<file path="src/rtl/rf_pkg.sv">
// rf_pkg: shared definitions for the register-file write-back path.
//   RF_ADDR_W  default register address width (8 registers)
//   RF_DATA_W  default register data width
//   WB_DEPTH   default write-queue depth
//   wb_entry_t one queued write {addr, data} at the default widths
package rf_pkg;

  localparam int RF_ADDR_W = 3;
  localparam int RF_DATA_W = 32;
  localparam int WB_DEPTH  = 4;

  typedef struct packed {
    logic [RF_ADDR_W-1:0] addr;
    logic [RF_DATA_W-1:0] data;
  } wb_entry_t;

endpackage

</file>
<file path="src/rtl/wb_fifo.sv">
// wb_fifo: circular write queue holding {addr, data} pairs in arrival order.
// Ports:
//   clk, rst_n                 clock, synchronous active-low reset
//   push_i, push_addr_i/data_i enqueue one entry at the tail (caller ensures not full)
//   pop_i                      drop the head entry (caller ensures not empty)
//   head_addr_o/head_data_o    head entry, combinational from storage
//   head_ptr_o                 slot index of the head entry
//   count_o, empty_o, full_o   occupancy
//   valid_o, addr_o            per-slot valid flags and addresses for hazard lookup
// Pointers and valid flags are reset; the data/address storage is not.
module wb_fifo
  import rf_pkg::*;
#(
  parameter int DEPTH  = WB_DEPTH,
  parameter int ADDR_W = RF_ADDR_W,
  parameter int DATA_W = RF_DATA_W,
  localparam int PTR_W = $clog2(DEPTH),
  localparam int CNT_W = PTR_W + 1
) (
  input  logic                          clk,
  input  logic                          rst_n,
  input  logic                          push_i,
  input  logic [ADDR_W-1:0]             push_addr_i,
  input  logic [DATA_W-1:0]             push_data_i,
  input  logic                          pop_i,
  output logic [ADDR_W-1:0]             head_addr_o,
  output logic [DATA_W-1:0]             head_data_o,
  output logic [PTR_W-1:0]              head_ptr_o,
  output logic [CNT_W-1:0]              count_o,
  output logic                          empty_o,
  output logic                          full_o,
  output logic [DEPTH-1:0]              valid_o,
  output logic [DEPTH-1:0][ADDR_W-1:0]  addr_o
);

  localparam logic [CNT_W-1:0] DEPTH_C = CNT_W'(DEPTH);

  logic [PTR_W-1:0]  head_q, head_d;
  logic [PTR_W-1:0]  tail_q, tail_d;
  logic [CNT_W-1:0]  count_q, count_d;
  logic [DEPTH-1:0]  valid_q, valid_d;
  logic [ADDR_W-1:0] addr_mem_q [DEPTH];
  logic [DATA_W-1:0] data_mem_q [DEPTH];

  // DEPTH is a power of two, so pointer overflow is the modulo-DEPTH wrap.
  always_comb begin
    head_d  = head_q;
    tail_d  = tail_q;
    count_d = count_q;
    valid_d = valid_q;
    if (push_i) begin
      tail_d          = tail_q + PTR_W'(1);
      valid_d[tail_q] = 1'b1;
    end
    if (pop_i) begin
      head_d          = head_q + PTR_W'(1);
      valid_d[head_q] = 1'b0;
    end
    case ({push_i, pop_i})
      2'b10:   count_d = count_q + CNT_W'(1);
      2'b01:   count_d = count_q - CNT_W'(1);
      default: count_d = count_q;
    endcase
  end

  always_ff @(posedge clk) begin
    if (!rst_n) begin
      head_q  <= '0;
      tail_q  <= '0;
      count_q <= '0;
      valid_q <= '0;
    end else begin
      head_q  <= head_d;
      tail_q  <= tail_d;
      count_q <= count_d;
      valid_q <= valid_d;
    end
  end

  always_ff @(posedge clk) begin
    if (push_i) begin
      addr_mem_q[tail_q] <= push_addr_i;
      data_mem_q[tail_q] <= push_data_i;
    end
  end

  always_comb begin
    for (int i = 0; i < DEPTH; i++) begin
      addr_o[i] = addr_mem_q[i];
    end
  end

  assign head_addr_o = addr_mem_q[head_q];
  assign head_data_o = data_mem_q[head_q];
  assign head_ptr_o  = head_q;
  assign count_o     = count_q;
  assign empty_o     = (count_q == '0);
  assign full_o      = (count_q == DEPTH_C);
  assign valid_o     = valid_q;

endmodule

</file>
<file path="src/rtl/reg_write_port.sv">
// reg_write_port: queues register write-backs and drains them into the
// register-file write port one per cycle, in arrival order.
// Ports:
//   clk, rst_n                    clock, synchronous active-low reset
//   wb_valid/wb_ready             write-back request handshake
//   wb_addr/wb_data               destination register and value
//   rf_we/rf_waddr/rf_wdata       register-file write strobe, address, data
//   rf_busy                       register-file port unavailable this cycle
//   chk_addr/chk_pending          hazard query: is a write to chk_addr still queued
//   q_count                       number of queued entries
// Optional feature macro: WB_BYPASS_EN -- a request arriving while the queue is
// empty and rf_busy is low is written straight through in the same cycle.
//
// Handshake: a request transfers on a cycle where wb_valid && wb_ready are both 1
// at the rising edge. wb_ready depends only on the current occupancy (not on a
// pop in the same cycle), so the requester must hold wb_valid/addr/data stable
// until it sees wb_ready; nothing is ever dropped.
module reg_write_port
  import rf_pkg::*;
#(
  parameter int DEPTH  = WB_DEPTH,
  parameter int ADDR_W = RF_ADDR_W,
  parameter int DATA_W = RF_DATA_W,
  localparam int PTR_W = $clog2(DEPTH),
  localparam int CNT_W = PTR_W + 1
) (
  input  logic              clk,
  input  logic              rst_n,
  input  logic              wb_valid,
  output logic              wb_ready,
  input  logic [ADDR_W-1:0] wb_addr,
  input  logic [DATA_W-1:0] wb_data,
  output logic              rf_we,
  output logic [ADDR_W-1:0] rf_waddr,
  output logic [DATA_W-1:0] rf_wdata,
  input  logic              rf_busy,
  input  logic [ADDR_W-1:0] chk_addr,
  output logic              chk_pending,
  output logic [CNT_W-1:0]  q_count
);

  logic                         push;
  logic                         pop;
  logic                         bypass;
  logic                         fifo_empty;
  logic                         fifo_full;
  logic [ADDR_W-1:0]            head_addr;
  logic [DATA_W-1:0]            head_data;
  logic [PTR_W-1:0]             head_ptr;
  logic [DEPTH-1:0]             slot_valid;
  logic [DEPTH-1:0][ADDR_W-1:0] slot_addr;
  logic                         pending_raw;

  wb_fifo #(
    .DEPTH  (DEPTH),
    .ADDR_W (ADDR_W),
    .DATA_W (DATA_W)
  ) u_fifo (
    .clk         (clk),
    .rst_n       (rst_n),
    .push_i      (push),
    .push_addr_i (wb_addr),
    .push_data_i (wb_data),
    .pop_i       (pop),
    .head_addr_o (head_addr),
    .head_data_o (head_data),
    .head_ptr_o  (head_ptr),
    .count_o     (q_count),
    .empty_o     (fifo_empty),
    .full_o      (fifo_full),
    .valid_o     (slot_valid),
    .addr_o      (slot_addr)
  );

  assign wb_ready = !fifo_full && rst_n;

`ifdef WB_BYPASS_EN
  // Only when nothing is queued can a new write skip ahead without breaking order.
  assign bypass = wb_valid && wb_ready && fifo_empty && !rf_busy;
`else
  assign bypass = 1'b0;
`endif

  assign push = wb_valid && wb_ready && !bypass;
  assign pop  = !fifo_empty && !rf_busy && rst_n;

  assign rf_we    = pop || bypass;
  assign rf_waddr = bypass ? wb_addr : head_addr;
  assign rf_wdata = bypass ? wb_data : head_data;

  // The head slot leaving this cycle no longer counts as pending.
  always_comb begin
    pending_raw = 1'b0;
    for (int i = 0; i < DEPTH; i++) begin
      if (slot_valid[i] && (slot_addr[i] == chk_addr) &&
          !(pop && (head_ptr == PTR_W'(i)))) begin
        pending_raw = 1'b1;
      end
    end
  end

  assign chk_pending = pending_raw && rst_n;

endmodule
</file>
<file path="config.mk">
export PLATFORM = asap7
export DESIGN_NAME = reg_write_port
export DESIGN_NICKNAME = d
export VERILOG_FILES = /design/src/rtl/rf_pkg.sv /design/src/rtl/wb_fifo.sv /design/src/rtl/reg_write_port.sv
export SDC_FILE = /design/constraint.sdc
export NUM_CORES = 1
export LEC_CHECK = 0
export ABC_AREA = 1
export BUFFER_PORTS_ARGS = -buffer_cell BUFx3_ASAP7_75t_R
export CAP_MARGIN = 20
export CORE_MARGIN = 3
export CORE_UTILIZATION = 64
export CORNER = BC
export DETAILED_ROUTE_END_ITERATION = 16
export HOLD_SLACK_MARGIN = 5.0
export PLACE_DENSITY = 0.87
export RECOVER_POWER = 50
export SKIP_CTS_REPAIR_TIMING = 1
export SLEW_MARGIN = 10
export SYNTH_ARGS = -nofsm -noshare
export SYNTH_HDL_FRONTEND = slang
export SYNTH_SLANG_ARGS = --single-unit
</file>
<file path="constraint.sdc">
# times in ps, capacitances in fF
create_clock -name clk -period 300 [get_ports clk]
set_input_delay 15 -clock clk [delete_from_list [all_inputs] [get_ports clk]]
set_output_delay 15 -clock clk [all_outputs]
set_load 3 [all_outputs]
</file>
==> metrics <==
outcome finished clean; Total GRT Usage 0.06870; Max H-tree Level 4; layout overhead on the synthesized area 23.25%; Slew HR 0.4405; Starting Density 0.6638; Peak VDD IR approximately 0.0065 V; first-pass GRT wire length 3113 um; static leakage around 0.08 uW; worst-skew pair later-pin latency just over 60 ps; DP HPWL 1297 um; CP arrival between 300 and 400 ps; largest net degree at the start of global routing just over 70; YS warnings 1; pre-CTS worst setup slack about 59 ps; via/cell ratio approximately 7; drt drc 0; Antenna Nets Post-Route 0; clock buffer depth 2; hold depth 5; DRT iter0 DRCs 143; Mapped Area 100.6 um2; DIE WIDTH 18.54 um; PnR worst setup slack ~21 ps; top cell type's share of synthesized area 0.4435; placed cell count just under 900; M2 Routed Length about 750 um; Wirelength per Cell around 2 um; Most used DFF post-synth DFFHQNx1; row cnt between 40 and 50; core area 151.6 um2; Fmax 3.578 GHz; worst r2r path cells 9; Final period util 0.9316; Die H around 19 um; final net count 1,013; Period minus WS final about 280 ps; Total Neg Setup Slack 0 ps; router iterations before antenna repair 4; fin cells between 1,000 and 1,500; number of global-route vias before repair about 6,300; Synth cell types 26; max_cap viols 0; # setup viols final 0; Hold WC Path Type input pin to flip-flop; root buf cell BUFx4; CTS clk-pin slew, worst paths about 13 ps; Least-Margin Pin Slew roughly 180 ps; clk sinks about 150; WHS Endpoint u_fifo.data_mem_q[0][4]; total grt overflow 0; vias roughly 7,400; Seq/Total Area, Yosys 0.4435; Post-Route Utilization 0.8181; Synth Instances between 700 and 800; Synth Net Count ~800; number of fillers in the final layout 620; endpoints failing hold 0; PD cells approximately 23,000 mW/mm2; Syn Area/Cell ~0.13 um2; hold_ws roughly 8 ps; routed wl M4 around 240 um; Critical Path RT 356 ps; die area ~340 um2; CTS tree done; Ports 83; Reg2Reg Setup Slack a little over 20 ps; flops & latches, synth approximately 150; RSZ-0062 raised after global routing no; Worst Setup End Kind flip-flop; Yosys top cell by area DFFHQNx1; M3 Wirelength approximately 1100 um; share of cells above drive strength 1 0.4563; Max FO, Critical Path between 40 and 50; clock skew about 3.7 ps; ranking of synthesized cells by area DFFHQNx1, AO21x1, NAND2x1, NOR2x1, OA21x2; CP Launch Type flip-flop; hold path start wb_data[4]; gpl congestion between 0.5 and 0.6; Final Slew Violations 0; port bufs a little over 80; diode count 0; reg2reg end u_fifo.data_mem_q[3][31]; Crit Path Class flip-flop to flip-flop; Detailed Route WL 2190 um; Num CTS Buffers 17; worst r2r src u_fifo.count_o[0]; Post-synth ARST share 0
[cells in the final DEF, fill, tap and decap left out, types with 2 or more instances in the layout]
cell and count:
NOR2x1 88, INVx6 2, XNOR2x2 7, BUFx2 166
NOR3x1 2, OAI21x1 4, INVx3 5, BUFx3 81
BUFx12 3, NAND2x1 114, NOR2x2 4, AND2x2 4
AOI21x1 5, AO21x2 67, XOR2x2 4, OA21x2 74
DFFHQNx1 152, BUFx4f 4, INVx1 14, AOI211x1 2
BUFx6f 5, OR4x1 2, AND3x1 4, NAND3x1 2
BUFx10 16, AO21x1 145
[stage by stage]
step | area, um2 | total power, uW
5_1_grt | 124.0 | 2897
3_5_place_dp | 107.3 | 1976
3_3_place_gp | 107.3 | 1964
4_1_cts | 112.8 | 2742
2_1_floorplan | 100.6 | 1823
6_report | 124.0 | 2825
[cell families (layout without fill, tap and decap cells)]
kind of cell,Yosys count,count (layout),synth area share
AO/OA/AOI/OAI,297,297,0.2830
AND/OR/NAND/NOR,222,222,0.1999
flip-flops,153,153,0.4435
buffers and inverters,69,300,0.05435
XOR/XNOR,12,12,0.01928
[cell usage after synthesis (all sizes together) (3+ instances only)]
cell,instances
AND2,4
AOI21,5
INV,16
XOR2,5
DFFHQN,153
AO21,212
OR4,3
AND3,4
BUF,53
XNOR2,7
OA21,74
OAI21,4
NAND2,115
NOR2,92
[how the worst max path moves through the flow]
stage | startpoint | end | slack, ps | cells past startpoint
after floorplan | u_fifo.count_o[0] | u_fifo.data_mem_q[3][28] | 106 | 8
after global placement | u_fifo.count_o[0] | u_fifo.data_mem_q[1][4] | 67 | 8
after detailed placement | u_fifo.count_o[0] | u_fifo.data_mem_q[1][4] | 59 | 8
after CTS | flip-flop | rf_wdata[3] | 31 | 6
after global routing | u_fifo.count_o[0] | u_fifo.data_mem_q[3][31] | 11 | 9
final | u_fifo.count_o[0] | u_fifo.data_mem_q[3][31] | 21 | 9
[power by group]
group / total (uW) / switching [uW] / internal (uW)
sequential: 1220 / 140 / 1080
combinational: 824 / 327 / 498
clock: 780 / 309 / 470
total: 2830 / 776 / 2050
[cell type report]
class                      count  area, um2  share of cell area
clock buffer                  25      4.972             0.04010
clock inverter                 7     0.5832            0.004704
inverter                      16     0.7873            0.006350
multi-input combinational    531      50.48              0.4071
sequential                   153      44.63              0.3599
tap                           90      2.624             0.02117
timing repair buffer         252      19.92              0.1606
[worst max-delay path: stages, from the launching register on]
cell and delay [ps]:
DFFHQNx1 52, NAND2x1 21, OAI21x1 16, NOR2x2 14, NAND2x1 20, NOR2x2 11
BUFx2 78, NOR2x1 19, AO21x1 19, BUFx2 14
[metal layers]
layer | up-vias | share of wire | global-route usage
M1 | 2948 | - | -
M2 | 3928 | 0.34 | 0.1487
M3 | 442 | 0.51 | 0.1306
M4 | 75 | 0.11 | 0.03132
M5 | 0 | 0.040 | 0.02475
M6 | 0 | 0 | 0
M7 | - | 0 | 0
[flip-flops by register name, summed over array words and instances (netlist names), named ones only]
| name | count |
|---|---|
| u_fifo.data_mem_q | 128 |
| u_fifo.addr_mem_q | 12 |
| u_fifo.valid_o | 4 |
| u_fifo.count_o | 3 |
| u_fifo.head_ptr_o | 2 |
| u_fifo.tail_q | 2 |
No activity file was read; power rests on OpenSTA's default activity.
